`src/rtl/vga_pattern_pkg.sv`:
```
// Shared definitions for the VGA test-pattern generator.
//   mode_e       : applied/requested pattern mode encodings
//   colour_max() : full-scale value of an N-bit colour channel
//   BAR_RGB      : colour-bar table, one on/off bit per channel, bar 0 first
package vga_pattern_pkg;

  typedef enum logic [1:0] {
    MODE_CHART   = 2'd0,
    MODE_BARS    = 2'd1,
    MODE_CHECKER = 2'd2,
    MODE_SCROLL  = 2'd3
  } mode_e;

  typedef struct packed {
    logic r;
    logic g;
    logic b;
  } bar_rgb_t;

  localparam bar_rgb_t BAR_WHITE   = 3'b111;
  localparam bar_rgb_t BAR_YELLOW  = 3'b110;
  localparam bar_rgb_t BAR_CYAN    = 3'b011;
  localparam bar_rgb_t BAR_GREEN   = 3'b010;
  localparam bar_rgb_t BAR_MAGENTA = 3'b101;
  localparam bar_rgb_t BAR_RED     = 3'b100;
  localparam bar_rgb_t BAR_BLUE    = 3'b001;
  localparam bar_rgb_t BAR_BLACK   = 3'b000;

  localparam bar_rgb_t BAR_RGB [8] = '{BAR_WHITE, BAR_YELLOW, BAR_CYAN, BAR_GREEN,
                                       BAR_MAGENTA, BAR_RED, BAR_BLUE, BAR_BLACK};

  function automatic int unsigned colour_max(input int unsigned bits);
    return (32'd1 << bits) - 32'd1;
  endfunction

endpackage

```
`src/rtl/vga_pattern_gen_if.sv`:
```
// Pixel-stream interface between VGA_Controller and vga_pattern_gen.
//   i_X/i_Y, i_Mode/i_Mode_Load : coordinate and mode request (master -> slave)
//   o_Red/o_Grn/o_Blu           : registered pixel colour (slave -> master)
//   o_Col/o_Row/o_Mode/o_Frame  : stage-1 tile position, applied mode, frame count
interface vga_pattern_gen_if #(
  parameter int unsigned COLOR_BITS = 3,
  parameter int unsigned COORD_BITS = 12
);
  logic [COORD_BITS-1:0] i_X;
  logic [COORD_BITS-1:0] i_Y;
  logic [1:0]            i_Mode;
  logic                  i_Mode_Load;
  logic [COLOR_BITS-1:0] o_Red;
  logic [COLOR_BITS-1:0] o_Grn;
  logic [COLOR_BITS-1:0] o_Blu;
  logic [7:0]            o_Col;
  logic [7:0]            o_Row;
  logic [1:0]            o_Mode;
  logic [7:0]            o_Frame;

  modport master (
    output i_X, i_Y, i_Mode, i_Mode_Load,
    input  o_Red, o_Grn, o_Blu, o_Col, o_Row, o_Mode, o_Frame
  );

  modport slave (
    input  i_X, i_Y, i_Mode, i_Mode_Load,
    output o_Red, o_Grn, o_Blu, o_Col, o_Row, o_Mode, o_Frame
  );
endinterface

```
`src/rtl/vga_tile_counter.sv`:
```
// Tile index counter: a sub-counter runs 0..TILE_SIZE-1 and bumps the tile
// index on wrap, so no divider is needed.
//   i_Clk, w_Reset : clock, synchronous active-high reset
//   clr_i          : restart at tile 0 (wins over adv_i)
//   adv_i          : advance by one pixel/line
//   count_o        : registered tile index (wraps at 2^COUNT_W)
module vga_tile_counter #(
  parameter int unsigned TILE_SIZE = 20,
  parameter int unsigned COUNT_W   = 8
) (
  input  logic               i_Clk,
  input  logic               w_Reset,
  input  logic               clr_i,
  input  logic               adv_i,
  output logic [COUNT_W-1:0] count_o
);
  localparam int unsigned SUB_W = (TILE_SIZE > 1) ? $clog2(TILE_SIZE) : 1;
  localparam logic [SUB_W-1:0] SUB_LAST = SUB_W'(TILE_SIZE - 1);

  logic [SUB_W-1:0]   sub_q, sub_d;
  logic [COUNT_W-1:0] count_q, count_d;

  // Next-state: clear, else step the sub-counter and carry into the index
  always_comb begin
    sub_d   = sub_q;
    count_d = count_q;
    if (clr_i) begin
      sub_d   = '0;
      count_d = '0;
    end else if (adv_i) begin
      if (sub_q == SUB_LAST) begin
        sub_d   = '0;
        count_d = count_q + COUNT_W'(1);
      end else begin
        sub_d = sub_q + SUB_W'(1);
      end
    end
  end

  always_ff @(posedge i_Clk) begin
    if (w_Reset) begin
      sub_q   <= '0;
      count_q <= '0;
    end else begin
      sub_q   <= sub_d;
      count_q <= count_d;
    end
  end

  assign count_o = count_q;
endmodule

```
`src/rtl/vga_pattern_gen.sv`:
```
// Multi-mode VGA test-pattern generator, fixed 2-cycle coordinate-to-colour
// latency. Stage 1 registers tile col/row, active flag, applied mode and frame
// count; stage 2 registers the colour.
//   i_Clk, w_Reset : pixel clock, synchronous active-high reset
//   bus (slave)    : coordinates/mode request in, colour and status out
// Optional macro VGA_PATTERN_BORDER_EN: paints a full-scale one-pixel border
// around the active area, overriding every mode.
module vga_pattern_gen
  import vga_pattern_pkg::*;
#(
  parameter int unsigned COLOR_BITS = 3,
  parameter int unsigned COORD_BITS = 12,
  parameter int unsigned H_ACTIVE   = 640,
  parameter int unsigned V_ACTIVE   = 480,
  parameter int unsigned TILE_W     = 20,
  parameter int unsigned TILE_H     = 30
) (
  input logic          i_Clk,
  input logic          w_Reset,
  vga_pattern_gen_if.slave bus
);
  localparam int unsigned SCROLL_W   = COLOR_BITS + 2;
  localparam int unsigned CHART_COLS = 2 ** (COLOR_BITS + 2);
  localparam int unsigned CHART_ROWS = 2 ** (COLOR_BITS + 1);
  localparam logic [COLOR_BITS-1:0] FULL = COLOR_BITS'(colour_max(COLOR_BITS));

  logic x_zero_c, y_zero_c, frame_start_c, active_c;
  logic [7:0] col_q, row_q;
  mode_e      pend_q, pend_d, mode_q, mode_d;
  logic [7:0] frame_q, frame_d;
  logic       active1_q;
  logic [SCROLL_W-1:0]   scroll_col_c;
  logic [COLOR_BITS-1:0] red_q, grn_q, blu_q, red_d, grn_d, blu_d;
  bar_rgb_t   bar_c;

  assign x_zero_c      = (bus.i_X == '0);
  assign y_zero_c      = (bus.i_Y == '0);
  assign frame_start_c = x_zero_c && y_zero_c;
  assign active_c      = (bus.i_X < COORD_BITS'(H_ACTIVE)) && (bus.i_Y < COORD_BITS'(V_ACTIVE));

`ifdef VGA_PATTERN_BORDER_EN
  logic border_c, border1_q;
  assign border_c = x_zero_c || y_zero_c ||
                    (bus.i_X == COORD_BITS'(H_ACTIVE - 1)) ||
                    (bus.i_Y == COORD_BITS'(V_ACTIVE - 1));
`endif

  // Columns advance every pixel and restart each line
  vga_tile_counter #(.TILE_SIZE(TILE_W), .COUNT_W(8)) u_col_cnt (
    .i_Clk   (i_Clk),
    .w_Reset (w_Reset),
    .clr_i   (x_zero_c),
    .adv_i   (1'b1),
    .count_o (col_q)
  );

  // Rows advance once per line and restart each frame
  vga_tile_counter #(.TILE_SIZE(TILE_H), .COUNT_W(8)) u_row_cnt (
    .i_Clk   (i_Clk),
    .w_Reset (w_Reset),
    .clr_i   (frame_start_c),
    .adv_i   (x_zero_c),
    .count_o (row_q)
  );

  // Mode request is held pending; frame start applies the value pending before
  // this cycle, so a strobe on the frame-start cycle lands one frame later.
  always_comb begin
    pend_d  = pend_q;
    mode_d  = mode_q;
    frame_d = frame_q;
    if (bus.i_Mode_Load) pend_d = mode_e'(bus.i_Mode);
    if (frame_start_c) begin
      mode_d  = pend_q;
      frame_d = frame_q + 8'd1;
    end
  end

  always_ff @(posedge i_Clk) begin
    if (w_Reset) begin
      pend_q    <= MODE_CHART;
      mode_q    <= MODE_CHART;
      frame_q   <= '0;
      active1_q <= 1'b0;
`ifdef VGA_PATTERN_BORDER_EN
      border1_q <= 1'b0;
`endif
    end else begin
      pend_q    <= pend_d;
      mode_q    <= mode_d;
      frame_q   <= frame_d;
      active1_q <= active_c;
`ifdef VGA_PATTERN_BORDER_EN
      border1_q <= border_c;
`endif
    end
  end

  // Colour chart: 4 bands of tiles in two halves; outside the chart is black
  function automatic logic [3*COLOR_BITS-1:0] chart_rgb(input logic [7:0] col,
                                                        input logic [7:0] row);
    logic [COLOR_BITS-1:0] lo, lr, r, g, b;
    logic [1:0] band;
    logic       half;
    lo   = col[COLOR_BITS-1:0];
    lr   = row[COLOR_BITS-1:0];
    band = col[COLOR_BITS+1:COLOR_BITS];
    half = row[COLOR_BITS];
    r = '0;
    g = '0;
    b = '0;
    if (half) begin
      r = lr;
      case (band)
        2'd0:    g = lo;
        2'd1:    begin g = FULL; b = lo;   end
        2'd2:    begin g = ~lo;  b = FULL; end
        default: b = ~lo;
      endcase
    end else begin
      case (band)
        2'd0:    begin g = lo;  b = ~lr; end
        2'd1:    begin g = ~lo; b = lr;  end
        2'd2:    begin g = lr;  b = lr;  end
        default: begin g = ~lr; b = ~lo; end
      endcase
    end
    if (32'(col) >= CHART_COLS || 32'(row) >= CHART_ROWS) begin
      r = '0;
      g = '0;
      b = '0;
    end
    return {r, g, b};
  endfunction

  // Scroll offset is frame/4, applied modulo the chart width
  assign scroll_col_c = col_q[SCROLL_W-1:0] + SCROLL_W'(frame_q[7:2]);
  assign bar_c        = BAR_RGB[col_q[4:2]];

  // Stage-2 colour select
  always_comb begin
    red_d = '0;
    grn_d = '0;
    blu_d = '0;
    case (mode_q)
      MODE_CHART:  {red_d, grn_d, blu_d} = chart_rgb(col_q, row_q);
      MODE_BARS: begin
        red_d = {COLOR_BITS{bar_c.r}};
        grn_d = {COLOR_BITS{bar_c.g}};
        blu_d = {COLOR_BITS{bar_c.b}};
      end
      MODE_CHECKER: begin
        if (col_q[0] ^ row_q[0]) begin
          red_d = FULL;
          grn_d = FULL;
          blu_d = FULL;
        end
      end
      default:     {red_d, grn_d, blu_d} = chart_rgb(8'(scroll_col_c), row_q);
    endcase
    if (!active1_q) begin
      red_d = '0;
      grn_d = '0;
      blu_d = '0;
    end
`ifdef VGA_PATTERN_BORDER_EN
    if (active1_q && border1_q) begin
      red_d = FULL;
      grn_d = FULL;
      blu_d = FULL;
    end
`endif
  end

  always_ff @(posedge i_Clk) begin
    if (w_Reset) begin
      red_q <= '0;
      grn_q <= '0;
      blu_q <= '0;
    end else begin
      red_q <= red_d;
      grn_q <= grn_d;
      blu_q <= blu_d;
    end
  end

  assign bus.o_Red   = red_q;
  assign bus.o_Grn   = grn_q;
  assign bus.o_Blu   = blu_q;
  assign bus.o_Col   = col_q;
  assign bus.o_Row   = row_q;
  assign bus.o_Mode  = mode_q;
  assign bus.o_Frame = frame_q;
endmodule

```
`src/flat_wrapper.sv`:
```
// flat-port wrapper written by rule: the top's interface ports become plain ports
module vga_pattern_gen_flat import vga_pattern_pkg::*;
#(
  parameter int unsigned COLOR_BITS = 3,
  parameter int unsigned COORD_BITS = 12,
  parameter int unsigned H_ACTIVE   = 640,
  parameter int unsigned V_ACTIVE   = 480,
  parameter int unsigned TILE_W     = 20,
  parameter int unsigned TILE_H     = 30
)
  (i_Clk, w_Reset, bus_i_X, bus_i_Y, bus_i_Mode, bus_i_Mode_Load, bus_o_Red, bus_o_Grn, bus_o_Blu, bus_o_Col, bus_o_Row, bus_o_Mode, bus_o_Frame);
  vga_pattern_gen_if #(.COLOR_BITS(COLOR_BITS), .COORD_BITS(COORD_BITS)) bus_i ();
  input logic i_Clk;
  input logic w_Reset;
  input wire logic [$bits(bus_i.i_X)-1:0] bus_i_X;
  input wire logic [$bits(bus_i.i_Y)-1:0] bus_i_Y;
  input wire logic [$bits(bus_i.i_Mode)-1:0] bus_i_Mode;
  input wire logic [$bits(bus_i.i_Mode_Load)-1:0] bus_i_Mode_Load;
  output wire logic [$bits(bus_i.o_Red)-1:0] bus_o_Red;
  output wire logic [$bits(bus_i.o_Grn)-1:0] bus_o_Grn;
  output wire logic [$bits(bus_i.o_Blu)-1:0] bus_o_Blu;
  output wire logic [$bits(bus_i.o_Col)-1:0] bus_o_Col;
  output wire logic [$bits(bus_i.o_Row)-1:0] bus_o_Row;
  output wire logic [$bits(bus_i.o_Mode)-1:0] bus_o_Mode;
  output wire logic [$bits(bus_i.o_Frame)-1:0] bus_o_Frame;
  assign bus_i.i_X = bus_i_X;
  assign bus_i.i_Y = bus_i_Y;
  assign bus_i.i_Mode = bus_i_Mode;
  assign bus_i.i_Mode_Load = bus_i_Mode_Load;
  assign bus_o_Red = bus_i.o_Red;
  assign bus_o_Grn = bus_i.o_Grn;
  assign bus_o_Blu = bus_i.o_Blu;
  assign bus_o_Col = bus_i.o_Col;
  assign bus_o_Row = bus_i.o_Row;
  assign bus_o_Mode = bus_i.o_Mode;
  assign bus_o_Frame = bus_i.o_Frame;
  vga_pattern_gen #(.COLOR_BITS(COLOR_BITS), .COORD_BITS(COORD_BITS), .H_ACTIVE(H_ACTIVE), .V_ACTIVE(V_ACTIVE), .TILE_W(TILE_W), .TILE_H(TILE_H)) u_core (.i_Clk(i_Clk), .w_Reset(w_Reset), .bus(bus_i));
endmodule
```
`config.mk`:
```
export PLATFORM = ihp-sg13g2
export DESIGN_NAME = vga_pattern_gen_flat
export DESIGN_NICKNAME = d
export VERILOG_FILES = /design/src/rtl/vga_pattern_pkg.sv /design/src/rtl/vga_pattern_gen_if.sv /design/src/rtl/vga_tile_counter.sv /design/src/rtl/vga_pattern_gen.sv /design/src/flat_wrapper.sv
export SDC_FILE = /design/constraint.sdc
export NUM_CORES = 1
export LEC_CHECK = 0
export BUFFER_PORTS_ARGS = -buffer_cell sg13g2_buf_2
export CELL_PAD_IN_SITES_DETAIL_PLACEMENT = 0
export CELL_PAD_IN_SITES_GLOBAL_PLACEMENT = 1
export CORE_AREA = 18 18 127 130
export DETAILED_ROUTE_END_ITERATION = 8
export DIE_AREA = 0 0 145 148
export GPL_TIMING_DRIVEN = 0
export PLACE_DENSITY = 0.93
export SKIP_LAST_GASP = 1
export SYNTH_ARGS = -nofsm -noshare
export SYNTH_HDL_FRONTEND = slang
export SYNTH_SLANG_ARGS = --single-unit
export TNS_END_PERCENT = 5
```
`constraint.sdc`:
```
create_clock -name i_Clk -period 3.7 [get_ports i_Clk]
set_clock_uncertainty 0.15 [all_clocks]
set_input_delay 0.185 -clock i_Clk [delete_from_list [all_inputs] [get_ports i_Clk]]
set_output_delay 0.185 -clock i_Clk [all_outputs]
set_load 0.005 [all_outputs]
```
* Word level (Yosys, flattened, before mapping)
Memory sizes are Yosys's and may differ from the RTL's.
Cells that the tools add are included.
** Cells by class
- Add/subtract/negate cells :: 6
- $mul :: 0
- Div/mod/pow operators :: 0
- $lt $le $gt $ge :: 5
- Equality and inequality tests :: 8
- Shifts and indexed selects :: 0
- Muxes and demuxes :: 26
- Bitwise operators :: 6
- Reduce and logical (&&, ||, !) cells :: 15
** Operators by type and width (number)
- $pmux W3 S3 :: 9
- $mux W3 :: 14
- $add A8 B1 Y8 const B :: 3
- $logic_not A12 Y1 :: 2
- $lt A12 B10 Y1 const B :: 1
- $lt A12 B9 Y1 const B :: 1
- $pmux W3 S2 :: 2
- $add A5 B1 Y5 const B :: 2
- $eq A5 B5 Y1 const B :: 2
- $reduce_or A2 Y1 :: 5
- $not A3 Y3 :: 3
- $ge A8 B5 Y1 const B :: 1
- $ge A8 B6 Y1 const B :: 1
- $eq A2 B1 Y1 const B :: 3
- $eq A2 B2 Y1 const B :: 3
- $logic_not A2 Y1 :: 3
- $add A5 B5 Y5 :: 1
- $mux W5 :: 1
- $ge A4 B4 Y1 const B :: 1
- $not A3 Y4 :: 1
- $reduce_or A3 Y1 :: 1
- $logic_and A1 B1 Y1 :: 2
- $reduce_and A2 Y1 :: 1
- $logic_or A1 B1 Y1 :: 1
- 2 further kinds :: 2
** Storage, ports and cells
- Bits in registers :: 48
- Bits in latches :: 0
- Bits in writable memories :: 0
- Memory bits (read-only) :: 24
- Bits of input ports :: 29
- Output and inout bits :: 35
- Word-level logic and storage cells :: 78
- Memories kept :: 1
** Memory list
- (no name shown) :: depth 8, bits a word 3, rd ports 1, clocked after Yosys merged registers in 0, wr ports 0, line vga_pattern_gen.sv:138 : assign bar_c = BAR_RGB[col_q[4:2]];

* Logic depth before layout (Yosys ltp)
Gate-level depths: netlist (run 1).
- Depth in word-level cells :: 7
- Mapped depth :: 9
- Gate-level depth less buffers :: 7

* Cells and area by module
From an unflattened synthesis (run 1), not the netlist that was laid out.
** Unflattened totals
- Cells, all modules :: 494
- Area, all modules :: 6718.3 µm²
** By module, submodules not included
- vga_pattern_gen :: times used 1, cells an instance 348, area each 4265.2 µm², seq. area each 1077.8 µm²
- vga_tile_counter (u_core.u_col_cnt) :: times used 1, cells an instance 75, area each 1261.0 µm², seq. area each 636.9 µm²
- vga_tile_counter (u_core.u_row_cnt) :: times used 1, cells an instance 71, area each 1192.0 µm², seq. area each 636.9 µm²

* Least setup slack after synthesis (run 1)
Ideal clock, no wire load.
- Path type :: reg2reg
- Start :: reg u_core.u_col_cnt.count_q[0] (netlist: u_core.u_col_cnt.count_o[0])
- End :: reg u_core.blu_q[2] (netlist: u_core.bus.o_Blu[2])
- Library setup time :: 128 ps
- Arrival time :: 1360 ps
- Data required time :: 3422 ps
- Slack :: 2062 ps
- Stages on the path, launching flop included :: 10
- Buffers on the path :: 2
- Period minus slack after synthesis :: 1638 ps
- Cell sequence :: dfrbpq_1 buf_8 a22oi_1 o21ai_1 a21oi_1 o21ai_1 and2_1 buf_4 mux2_1 o21ai_1
** On the way
- Word-level cells in the longest chain between the ends :: 7
- Elaborated cells between the ends (all ways) :: 16
- Those cells by class :: 1 x add/sub; 1 x order compare; 2 x eq/ne; 7 x mux; 2 x bitwise; 3 x reduce/logical
** Ends and longest elaborated chain
- start, declared :: line vga_tile_counter.sv:21 : logic [COUNT_W-1:0] count_q, count_d;
- start signal, assigned :: line vga_tile_counter.sv:46 : count_q <= count_d;
- $add A5 B5 Y5 :: line vga_pattern_gen.sv:137 : assign scroll_col_c = col_q[SCROLL_W-1:0] + SCROLL_W'(frame_q[7:2]);
- $eq A2 B1 Y1 or $eq A2 B2 Y1 (tied branches) :: line vga_pattern_gen.sv:114, vga_pattern_gen.sv:121
- $reduce_or A2 Y1 (no line)
- $pmux W3 S2 :: line vga_pattern_gen.sv:121 : case (band)
- $mux W3 :: line vga_pattern_gen.sv:112 : if (half) begin
- $mux W3 :: line vga_pattern_gen.sv:128 : if (32'(col) >= CHART_COLS || 32'(row) >= CHART_ROWS) begin
- $pmux W3 S3 * :: line vga_pattern_gen.sv:145 : case (mode_q)
- end signal, assigned :: line vga_pattern_gen.sv:183 : blu_q <= blu_d;
- end, declared :: line vga_pattern_gen.sv:33 : logic [COLOR_BITS-1:0] red_q, grn_q, blu_q, red_d, grn_d, blu_d;
Every way passes the cells marked *; elsewhere a longest branch is shown, timed or not.
A chain may end at the register's enable or synchronous reset.

* Worst setup path after layout (run 1)
- Start :: reg u_core.u_col_cnt.count_q[1] (netlist: u_core.u_col_cnt.count_o[1])
- End :: reg u_core.blu_q[2] (netlist: u_core.bus.o_Blu[2])
The elaborated chain is that of the path after synthesis.

==> key figures, run 1 <==
Status
  • Status: completed

CTS
  • PostCTS Resize Cnt: 0
  • Number of CTS-inserted buffers: 9
  • Clk buf depth: 2
  • Clock transition time at the flip-flop clock pins of the worst setup and hold paths: 50 ps
  • Clk sinks: 48
  • CTS tree: done
  • H-Tree Depth: 3
  • Clock latency on the worst-skew pair: 240 ps
  • CTS root buffer: buf_4

Placed design
  • IO buf count: 62
  • Post-place setup slack: 1623 ps
  • Routability cong.: 0.5821
  • Post-Place Cell Area: 6483 µm²
  • HPWL Detailed: 8957 µm

Global route
  • Grt total ovfl: 0
  • Metal4 Usage GRT: 0.3521%
  • First-pass GRT wire length: 18200 µm
  • GR Util All Layers: 7.405%
  • Metal2 usage: 19.96%
  • Metal3 Use GR: 10.66%
  • Initial antenna violation count: 0
  • Pin count of the biggest net entering global routing: 9
  • Gr busiest metal: Metal2
  • Vias in the first global route: 2880

Min path
  • Hold path cells: 3
  • Hold wc startpoint: bus_i_X[11]
  • Hold path endpoint: u_core.active1_q$_SDFF_PP0_
  • Hold Path Class: primary input to flip-flop

Routing
  • Post-Route WL: 11330 µm
  • Post-route ant nets: 0
  • WL/cell: 22.43 µm
  • Via count: 2899
  • Number of vias per cell: 5.741
  • Drt drc: 0
  • DR pass1 iterations: 4
  • Initial DRC Count: 168

Synth
  • Largest area contributor in the netlist: dfrbpq_1
  • Library cells used by synthesis: 34
  • Netlist Area Pre-Place: 5470 µm²
  • Cells after synthesis: 368
  • Synth top area share: 42.99%
  • Area contributors post-synth: dfrbpq_1 (43%), nor2_1 (7.7%), xnor2_1 (5.6%), o21ai_1 (5.1%), a21oi_1 (4.5%)
  • Yosys warning total: 1
  • Synth Flop Type: dfrbpq_1
  • Top-count cell post-synth: nor2_1
  • Post-synthesis area per instance: 14.87 µm²
  • Sequential area share after synthesis: 42.99%
  • FF+latch count, synth: 48
  • Top post-synthesis cells by count: nor2_1 (58), dfrbpq_1 (48), o21ai_1 (31)

Layout
  • Area delta synth->final: 22.09%
  • Fin util: 56.16%
  • Antenna diodes: 0
  • NumNets Final: 536
  • Layout cell share with drive strength beyond 1: 16.24%
  • Post-route cell area: 6679 µm²

STA
  • Slew Limit Fails: 0
  • Setup TNS: 0 ps
  • Unrepaired setup endpoints after global routing: false
  • Tcrit/Tclk final: 56.82%
  • Fmax: 475.6 MHz
  • Fin crit period: 2102 ps
  • Final Hold Viols: 0
  • Worst Setup Slack, final: 1598 ps
  • Slew @ Worst Pin: 310.0 ps
  • Slew headroom: 87.64%
  • Max-fanout violation count: 0
  • Final setup violation count: 0

Worst setup path
  • Reg2reg path depth: 10
  • Crit. End Element: flip-flop
  • Crit start category: flip-flop
  • WS Path Type: flip-flop to flip-flop
  • Worst reg2reg endpoint: u_core.bus.o_Blu[2]$_SDFF_PP0_
  • Reg-to-reg critical path startpoint: u_core.u_col_cnt.count_o[1]$_SDFFE_PP0P_
  • Worst Path Max Fanout: 8
  • Worst EP required: 3650 ps
  • Worst Path Arrival: 2050 ps
  • Worst R2R Setup Slack: 1600 ps

Floorplan
  • TAP cells: 0
  • Die ar.: 21460 µm²
  • Rows: 29
  • Die Span X: 145 µm
  • Core ar.: 11890 µm²
  • Starting Density: 46.00%
  • Ports: 64
  • DIE HEIGHT: 148 µm

Run
  • Max cap viols: 0

Power
  • Cell Pwr Density: 140.9 nW/µm²
  • Total power: 0.9409 mW
  • Pleak: 348.4 nW
  • Peak supply drop: 1198 µV
-- stage by stage --
| stage | std cells | hold WS, ps |
|---|---|---|
| after global placement | 477 | 133.2 |
| after floorplan | 415 | 120.4 |
| after CTS | 505 | 9.593 |
| after global routing | 505 | 6.413 |
| final | 505 | 23.52 |
| after detailed placement | 492 | 137.1 |
-- timing repair --
action | CTS | global route
hold buffers | 4 | 0
setup buffers | 0 | 0
hold endpoints to repair | 2 | 0
setup endpoints to repair | 0 | 0
-- how the worst max path moves through the flow --
stage / startpoint / end / slack, ps
4_1_cts: u_core.u_col_cnt.count_o[1]$_SDFFE_PP0P_ / u_core.bus.o_Blu[2]$_SDFF_PP0_ / 1600
3_5_place_dp: u_core.u_col_cnt.count_o[1]$_SDFFE_PP0P_ / u_core.bus.o_Blu[2]$_SDFF_PP0_ / 1620
5_1_grt: u_core.u_col_cnt.count_o[1]$_SDFFE_PP0P_ / u_core.bus.o_Blu[2]$_SDFF_PP0_ / 1380
2_1_floorplan: u_core.u_col_cnt.count_o[0]$_SDFFE_PP0P_ / u_core.bus.o_Blu[2]$_SDFF_PP0_ / 2060
3_3_place_gp: bus_i_X[7] / u_core.u_row_cnt.count_o[7]$_SDFFE_PP0P_ / 1860
6_report: u_core.u_col_cnt.count_o[1]$_SDFFE_PP0P_ / u_core.bus.o_Blu[2]$_SDFF_PP0_ / 1600
-- power by group --
| group | internal, mW | switching, mW |
|---|---|---|
| registers | 0.703 | 0.00199 |
| logic | 0.0139 | 0.0168 |
| clock network | 0.0896 | 0.115 |
-- logic make-up (layout without fill, tap and decap cells) --
kind of cell / count (synthesis) / after routing / synth area share [%]
other cells: 1 / 48 / 0.1327
simple gates: 173 / 173 / 27.83
buf+inv: 31 / 121 / 4.810
flops: 48 / 48 / 42.99
xor+xnor: 36 / 36 / 9.553
compound gates: 77 / 77 / 13.99
mux: 2 / 2 / 0.6966
-- cell usage in the layout, fill, tap and decap left out --
cell type	instances
buf_2	64
nor2_1	58
dfrbpq_1	48
tiehi	48
o21ai_1	31
buf_1	28
a21oi_1	27
nand2_1	22
xnor2_1	21
nor3_1	16
xor2_1	15
nand3_1	14
nor4_1	12
inv_1	12
and2_1	10
buf_4	10
nand2b_1	9
a22oi_1	8
or2_1	7
nand4_1	6
a221oi_1	6
and3_1	5
or3_1	4
a21o_1	4
dlygate4sd3_1	4
buf_8	3
nand3b_1	3
and4_1	2
or2_2	2
a21oi_2	1
nor2_2	1
or4_1	1
mux2_1	1
nor2b_1	1
mux2_2	1
-- metal layers --
metal / routed length [µm] / share of wire (%) / up-vias
Metal5: 22 / 0.19 / -
Metal2: 6137 / 54 / 1269
Metal4: 530 / 4.7 / 2
Metal1: - / - / 1542
Metal3: 4635 / 41 / 86
-- state kept, by name (all words and copies together) (netlist names) --
| register | flops |
|---|---|
| u_core.bus.o_Grn | 3 |
| u_core.bus.o_Frame | 8 |
| u_core.pend_q | 2 |
| u_core.bus.o_Blu | 3 |
| u_core.bus.o_Mode | 2 |
| u_core.active1_q | 1 |
| u_core.u_col_cnt.count_o | 8 |
| u_core.u_row_cnt.count_o | 8 |
| u_core.u_row_cnt.sub_q | 5 |
| u_core.u_col_cnt.sub_q | 5 |
| u_core.bus.o_Red | 3 |
-- cell type report --
| type | count | area [µm²] |
|---|---|---|
| tie cells | 48 | 348.4 |
| repair buffers | 81 | 736.6 |
| plain buffers | 19 | 197.8 |
| flip-flops and latches | 48 | 2351 |
| inverters | 12 | 65.32 |
| fillers | 694 | 5213 |
| multi-input cells | 288 | 2849 |
| clock buffers | 9 | 130.6 |
-- critical path: stages (launching register included) --
cell and delay, ps:
dfrbpq_1 200, buf_8 80, buf_1 170, a22oi_1 150, o21ai_1 300, a21oi_1 170
o21ai_1 230, and2_1 140, buf_4 110, mux2_1 170, o21ai_1 100
No activity file was read; power rests on OpenSTA's default activity.
==> run 2: changes to the inputs <==
--- a/config.mk
+++ b/config.mk
@@ -8,11 +8,11 @@
 export BUFFER_PORTS_ARGS = -buffer_cell sg13g2_buf_2
 export CELL_PAD_IN_SITES_DETAIL_PLACEMENT = 0
 export CELL_PAD_IN_SITES_GLOBAL_PLACEMENT = 1
-export CORE_AREA = 18 18 127 130
+export CORE_AREA = 18 18 131 134
 export DETAILED_ROUTE_END_ITERATION = 8
-export DIE_AREA = 0 0 145 148
+export DIE_AREA = 0 0 149 152
 export GPL_TIMING_DRIVEN = 0
-export PLACE_DENSITY = 0.93
+export PLACE_DENSITY = 0.88
 export SKIP_LAST_GASP = 1
 export SYNTH_ARGS = -nofsm -noshare
 export SYNTH_HDL_FRONTEND = slang
==> constraint.sdc (replaced) <==
create_clock -name i_Clk -period 2.2 [get_ports i_Clk]
set_clock_uncertainty 0.15 [all_clocks]
set_input_delay 0.11 -clock i_Clk [delete_from_list [all_inputs] [get_ports i_Clk]]
set_output_delay 0.11 -clock i_Clk [all_outputs]
set_load 0.005 [all_outputs]
==> key figures, run 2 (synthesis results as in run 1) <==
Power
  • Total power: 1.586 mW (+69%)
  • Pleak: 395.9 nW (+14%)
  • Peak supply drop: 2947 µV (+150%)
  • Cell Pwr Density: 233.3 nW/µm² (+66%)

CTS
  • Clock transition time at the flip-flop clock pins of the worst setup and hold paths: 50 ps (about the same)
  • CTS tree: done
  • Clk buf depth: 2 (unchanged)
  • CTS root buffer: buf_4
  • Clock latency on the worst-skew pair: 230 ps (about the same)
  • Number of CTS-inserted buffers: 9 (unchanged)
  • Clk sinks: 48 (unchanged)
  • H-Tree Depth: 3 (unchanged)

Run
  • Max cap viols: 0 (unchanged)

Floorplan
  • Rows: 30 (+3.4%)
  • Die Span X: 149 µm (+2.8%)
  • TAP cells: 0 (unchanged)
  • DIE HEIGHT: 152 µm (+2.7%)
  • Die ar.: 22650 µm² (+5.5%)
  • Starting Density: 42.95% (-3.1 points)
  • Ports: 64 (unchanged)
  • Core ar.: 12740 µm² (+7.1%)

Layout
  • Fin util: 53.38% (-2.8 points)
  • Multi-input gate area: 2849 µm² (unchanged)
  • Most frequent cells in the layout: buf_2 (64), nor2_1 (58), dfrbpq_1 (48), tiehi (48)
  • Commonest non-fill, non-tap cell in the layout: buf_2
  • Layout cell share with drive strength beyond 1: 15.95% (-0.28 points)
  • Antenna diodes: 0 (unchanged)
  • NumNets Final: 545 (+1.7%)
  • FF/Latch Area: 2351 µm² (unchanged)
  • Area delta synth->final: 24.28%
  • Fin cells: 514 (+1.8%)
  • Fillers: 757 (+9.1%)

Global route
  • First-pass GRT wire length: 18290 µm (+0.48%)
  • GR Util All Layers: 7.080% (-0.32 points)
  • Grt total ovfl: 0 (unchanged)
  • Initial antenna violation count: 0 (unchanged)
  • Vias in the first global route: 2882 (+0.069%)
  • Pin count of the biggest net entering global routing: 9 (unchanged)

STA
  • Final setup violation count: 0 (unchanged)
  • Slew @ Worst Pin: 279.3 ps (-30.69 ps)
  • Fmax: 506.1 MHz (+6.4%)
  • Tcrit/Tclk final: 89.80% (+33 points)
  • Setup TNS: 0 ps (unchanged)
  • Unrepaired setup endpoints after global routing: false
  • Slew Limit Fails: 0 (unchanged)
  • Worst Setup Slack, final: 224.3 ps (-1373 ps)
  • Fin crit period: 1976 ps (-126.8 ps)
  • Final Hold Viols: 0 (unchanged)
  • Max-fanout violation count: 0 (unchanged)
  • Slew headroom: 88.86% (+1.2 points)

Routing
  • Via count: 2895 (-0.14%)
  • WL/cell: 22.38 µm (-0.22%)
  • Post-route ant nets: 0 (unchanged)
  • Number of vias per cell: 5.632 (-1.9%)
  • Post-Route WL: 11500 µm (+1.6%)
  • DR pass1 iterations: 4 (unchanged)
  • Initial DRC Count: 162 (-3.6%)
  • Drt drc: 0 (unchanged)

Worst setup path
  • Worst EP required: 2150 ps (-1500 ps)
  • CP bufs+invs: 3 (unchanged)
  • WS Path Type: flip-flop to flip-flop
  • Cell repeated most along the worst path: o21ai_1
  • Crit path max-delay cell type: o21ai_1
  • Critical Path Stages: 10 (unchanged)
  • Worst Path Arrival: 1920 ps (-130 ps)
  • Crit. End Element: flip-flop
  • Critical Path Max Stage Delay: 230 ps (-70 ps)
  • Worst path top cell family by delay: compound AO/OA/AOI/OAI gates
  • Crit start category: flip-flop
  • Worst Path Max Fanout: 8 (unchanged)
  • Reg2reg path depth: 10 (unchanged)
  • CP Cell Sequence: buf_8, buf_1, a22oi_1, o21ai_1, a21oi_1, o21ai_1, and2_1, buf_4, mux2_1, o21ai_1
  • Worst R2R Setup Slack: 220 ps (-1370 ps)

Placed design
  • HPWL Detailed: 9213 µm (+2.9%)
  • IO buf count: 62 (unchanged)
  • Routability cong.: 0.5464 (-6.1%)
  • Cell Count Post-Placement: 492 (unchanged)
  • Post-place setup slack: 125.8 ps (-1497 ps)

Min path
  • Hold path cells: 6 (+3)
  • Hold Path Class: primary input to flip-flop

Status
  • Status: completed
==> run 2: changes by cell type in the layout (fill, tap and decap cells not counted), sizes merged <==
| cell | previous run | this run |
|---|---|---|
| buf | 105 | 108 |
| dlygate4sd3 | 4 | 10 |
==> run 2: layer usage <==
| metal | wire length [µm] | part of all wire, % | track usage (%) | vias up |
|---|---|---|---|---|
| Metal1 | - | - | - | 1560 |
| Metal2 | 6239 | 54 | 18.49 | 1243 |
| Metal3 | 4682 | 41 | 10.62 | 92 |
| Metal4 | 580 | 5.0 | 0 | 0 |
| Metal5 | 0 | 0 | 0 | - |
==> run 2: final timing paths <==
check                                                start                                 end
setup / recovery  u_core.u_col_cnt.count_o[1]$_SDFFE_PP0P_      u_core.bus.o_Blu[2]$_SDFF_PP0_
hold / removal                                  bus_i_Y[1]  u_core.bus.o_Frame[1]$_SDFFE_PP0P_
setup reg to reg  u_core.u_col_cnt.count_o[1]$_SDFFE_PP0P_      u_core.bus.o_Blu[2]$_SDFF_PP0_
hold reg to reg              u_core.pend_q[0]$_SDFFE_PP0P_   u_core.bus.o_Mode[0]$_SDFFE_PP0P_
==> run 2: metrics by stage <==
| stage | area, µm² | hold slack [ps] |
|---|---|---|
| finish | 6799 | 111.6 |
| global route | 6799 | 121.7 |
| CTS | 6777 | 101.2 |
| detailed placement | 6483 | 140.4 |
| global placement | 6374 | 132.6 |
| floorplan | 5812 | 65.02 |
==> run 2: final cells by class <==
class	instances	share of cell area, %
multi-input cells	288	41.90
flip-flops and latches	48	34.59
repair buffers	90	12.60
tie cells	48	5.124
plain buffers	19	2.909
clock buffers	9	1.922
inverters	12	0.9608
==> run 2: worst min-delay path: stages <==
cell and delay, ps:
buf_2 50, nor2_1 30, nand4_1 90, nor3_1 70
xnor2_1 70, nor2_1 30
==> run 2: power breakdown <==
group	switching [mW]	internal [mW]	total (mW)
Sequential	0.00362	1.18	1.19
Clock	0.192	0.151	0.343
Combinational	0.0280	0.0279	0.0560
Total	0.224	1.36	1.59
==> run 2: what timing repair did <==
item | in CTS | in global routing
hold endpoints to repair | 4 | 0
setup buffers | 0 | 3
setup endpoints to repair | 0 | 3
hold buffers | 10 | 0
gates resized for setup | 0 | 0
==> run 3: changes to the inputs <==
--- a/config.mk
+++ b/config.mk
@@ -13,6 +13,7 @@
 export DIE_AREA = 0 0 149 152
 export GPL_TIMING_DRIVEN = 0
 export PLACE_DENSITY = 0.88
+export RECOVER_POWER = 100
 export SKIP_LAST_GASP = 1
 export SYNTH_ARGS = -nofsm -noshare
 export SYNTH_HDL_FRONTEND = slang
==> key figures, run 3 (synthesis results as in run 1) <==
Status
  • Status: completed

Worst setup path
  • Critical Path Max Stage Delay: 270 ps (+40 ps)
  • Crit. Startpoint: u_core.u_col_cnt.count_o[1]$_SDFFE_PP0P_
  • Crit start category: flip-flop
  • Worst Path Arrival: 1950 ps (+30 ps)
  • Reg-to-reg critical path startpoint: u_core.u_col_cnt.count_o[1]$_SDFFE_PP0P_
  • Crit. End Element: flip-flop
  • Crit path max-delay cell type: nor2_1
  • Worst EP required: 2160 ps (about the same)
  • CP Cell Sequence: buf_8, buf_1, a22oi_1, o21ai_1, buf_1, a21oi_1, nor2_1, nor2_1, mux2_2, o21ai_1
  • WS Path Type: flip-flop to flip-flop
  • Worst Path Max Fanout: 8 (unchanged)

Layout
  • NumNets Final: 545 (unchanged)
  • Antenna diodes: 0 (unchanged)
  • Fin cells: 514 (unchanged)
  • Area delta synth->final: 22.75%
  • Layout cell share with drive strength beyond 1: 8.755% (-7.2 points)
  • Commonest non-fill, non-tap cell in the layout: buf_1
  • Most frequent cells in the layout: buf_1 (67), nor2_1 (59), dfrbpq_1 (48), tiehi (48), o21ai_1 (31)

Routing
  • Routed Metal2 length: 6109 µm (-2.1%)
  • Post-route ant nets: 0 (unchanged)
  • Initial DRC Count: 173 (+6.8%)
  • DR WL Metal3: 4694 µm (+0.26%)
  • WL/cell: 22.39 µm (about the same)
  • Number of vias per cell: 5.658 (+0.45%)
  • Post-Route WL: 11510 µm (about the same)
  • Wire length on Metal4: 673 µm (+16%)
  • DR pass1 iterations: 4 (unchanged)
  • Via count: 2908 (+0.45%)
  • Drt drc: 0 (unchanged)

Floorplan
  • Starting Density: 42.95% (unchanged)
  • Die Span X: 149 µm (unchanged)
  • Rows: 30 (unchanged)
  • Ports: 64 (unchanged)
  • DIE HEIGHT: 152 µm (unchanged)
  • Core ar.: 12740 µm² (unchanged)
  • TAP cells: 0 (unchanged)
  • Die ar.: 22650 µm² (unchanged)

Placed design
  • Cell Count Post-Placement: 492 (unchanged)
  • IO buf count: 62 (unchanged)
  • Routability cong.: 0.5464 (unchanged)
  • HPWL Detailed: 9213 µm (unchanged)

Min path
  • Hold Path Class: primary input to flip-flop
  • Hold wc startpoint: bus_i_Y[1]

STA
  • Final Hold Viols: 0 (unchanged)
  • Slew @ Worst Pin: 286.9 ps (+7.564 ps)
  • Final setup violation count: 0 (unchanged)
  • Tcrit/Tclk final: 90.43% (+0.63 points)
  • Max-fanout violation count: 0 (unchanged)
  • Fin crit period: 1989 ps (+13.78 ps)
  • Slew headroom: 88.56% (-0.30 points)
  • Unrepaired setup endpoints after global routing: false
  • Fmax: 502.6 MHz (-0.69%)
  • Setup TNS: 0 ps (unchanged)
  • Slew Limit Fails: 0 (unchanged)

CTS
  • Clk sinks: 48 (unchanged)
  • Clock transition time at the flip-flop clock pins of the worst setup and hold paths: 50 ps (about the same)
  • Number of CTS-inserted buffers: 9 (unchanged)
  • CTS root buffer: buf_4
  • H-Tree Depth: 3 (unchanged)
  • Clock latency on the worst-skew pair: 230 ps (about the same)
  • Clk buf depth: 2 (unchanged)
  • CTS tree: done
  • PostCTS Resize Cnt: 0 (unchanged)

Power
  • Cell Pwr Density: 236.1 nW/µm² (+1.2%)
  • Peak supply drop: 2978 µV (+1.1%)
  • Pleak: 396.0 nW (about the same)

Global route
  • Pin count of the biggest net entering global routing: 9 (unchanged)
  • First-pass GRT wire length: 18290 µm (unchanged)
  • Gr busiest metal: Metal2
  • Metal3 Use GR: 10.62% (unchanged)
  • Initial antenna violation count: 0 (unchanged)
  • Metal4 Usage GRT: 0% (unchanged)
  • Metal2 usage: 18.49% (unchanged)
  • Vias in the first global route: 2882 (unchanged)
  • Grt total ovfl: 0 (unchanged)
  • GR Util All Layers: 7.080% (unchanged)

Run
  • Max cap viols: 0 (unchanged)
run 3: timing repair:
| action | in CTS | in global routing |
|---|---|---|
| setup buffers | 0 | 3 |
| endpoints found under the setup margin | 0 | 3 |
| hold buffers | 10 | 0 |
| hold endpoints to repair | 4 | 0 |
run 3: layer usage:
layer   vias to the layer above  part of all wire (%)
Metal3                       92                    41
Metal5                        -                  0.27
Metal4                        2                   5.8
Metal1                     1558                     -
Metal2                     1256                    53
run 3: where the power goes:
part	switching [mW]	total (mW)	internal (mW)
clock network	0.192	0.343	0.151
registers	0.00358	1.19	1.18
logic	0.0280	0.0560	0.0279
run 3: final cells by class:
| type | count | area [µm²] |
|---|---|---|
| Clock buffer | 9 | 130.6 |
| Buffer | 19 | 181.4 |
| Sequential cell | 48 | 2351 |
| Inverter | 12 | 65.32 |
| Timing Repair Buffer | 90 | 792.9 |
| Fill cell | 774 | 6022 |
| Multi-Input combinational cell | 288 | 2845 |
| Tie cell | 48 | 348.4 |
run 3: critical path, delay by kind of cell (launching register included):
kind	cells	cell delay (ps)
flops	1	200
compound gates	4	600
buf+inv	3	380
simple gates	2	380
mux	1	160
run 3: worst paths after layout:
check,slack [ps],cells past startpoint,endpoint
worst max-delay path,210,10,u_core.bus.o_Blu[0]$_SDFF_PP0_
worst min-delay path,120,6,u_core.bus.o_Frame[1]$_SDFFE_PP0P_
worst max register to register,210,10,u_core.bus.o_Blu[0]$_SDFF_PP0_
worst min register to register,150,1,u_core.u_col_cnt.sub_q[0]$_SDFF_PP0_
run 3: metrics by stage:
| step | util, % | cell area, µm² | total power, mW | hold slack, ps | worst slack, ps |
|---|---|---|---|---|---|
| after floorplan | - | 5812 | 1.224 | 65.02 | 561.9 |
| after global placement | 50.04 | 6374 | 1.245 | 132.6 | 352.3 |
| after detailed placement | 50.90 | 6483 | 1.248 | 140.4 | 125.8 |
| after CTS | 53.21 | 6777 | 1.598 | 101.2 | 109.1 |
| after global routing | 52.72 | 6715 | 1.636 | 121.7 | 0.3315 |
| final | 52.72 | 6715 | 1.586 | 115.8 | 210.5 |
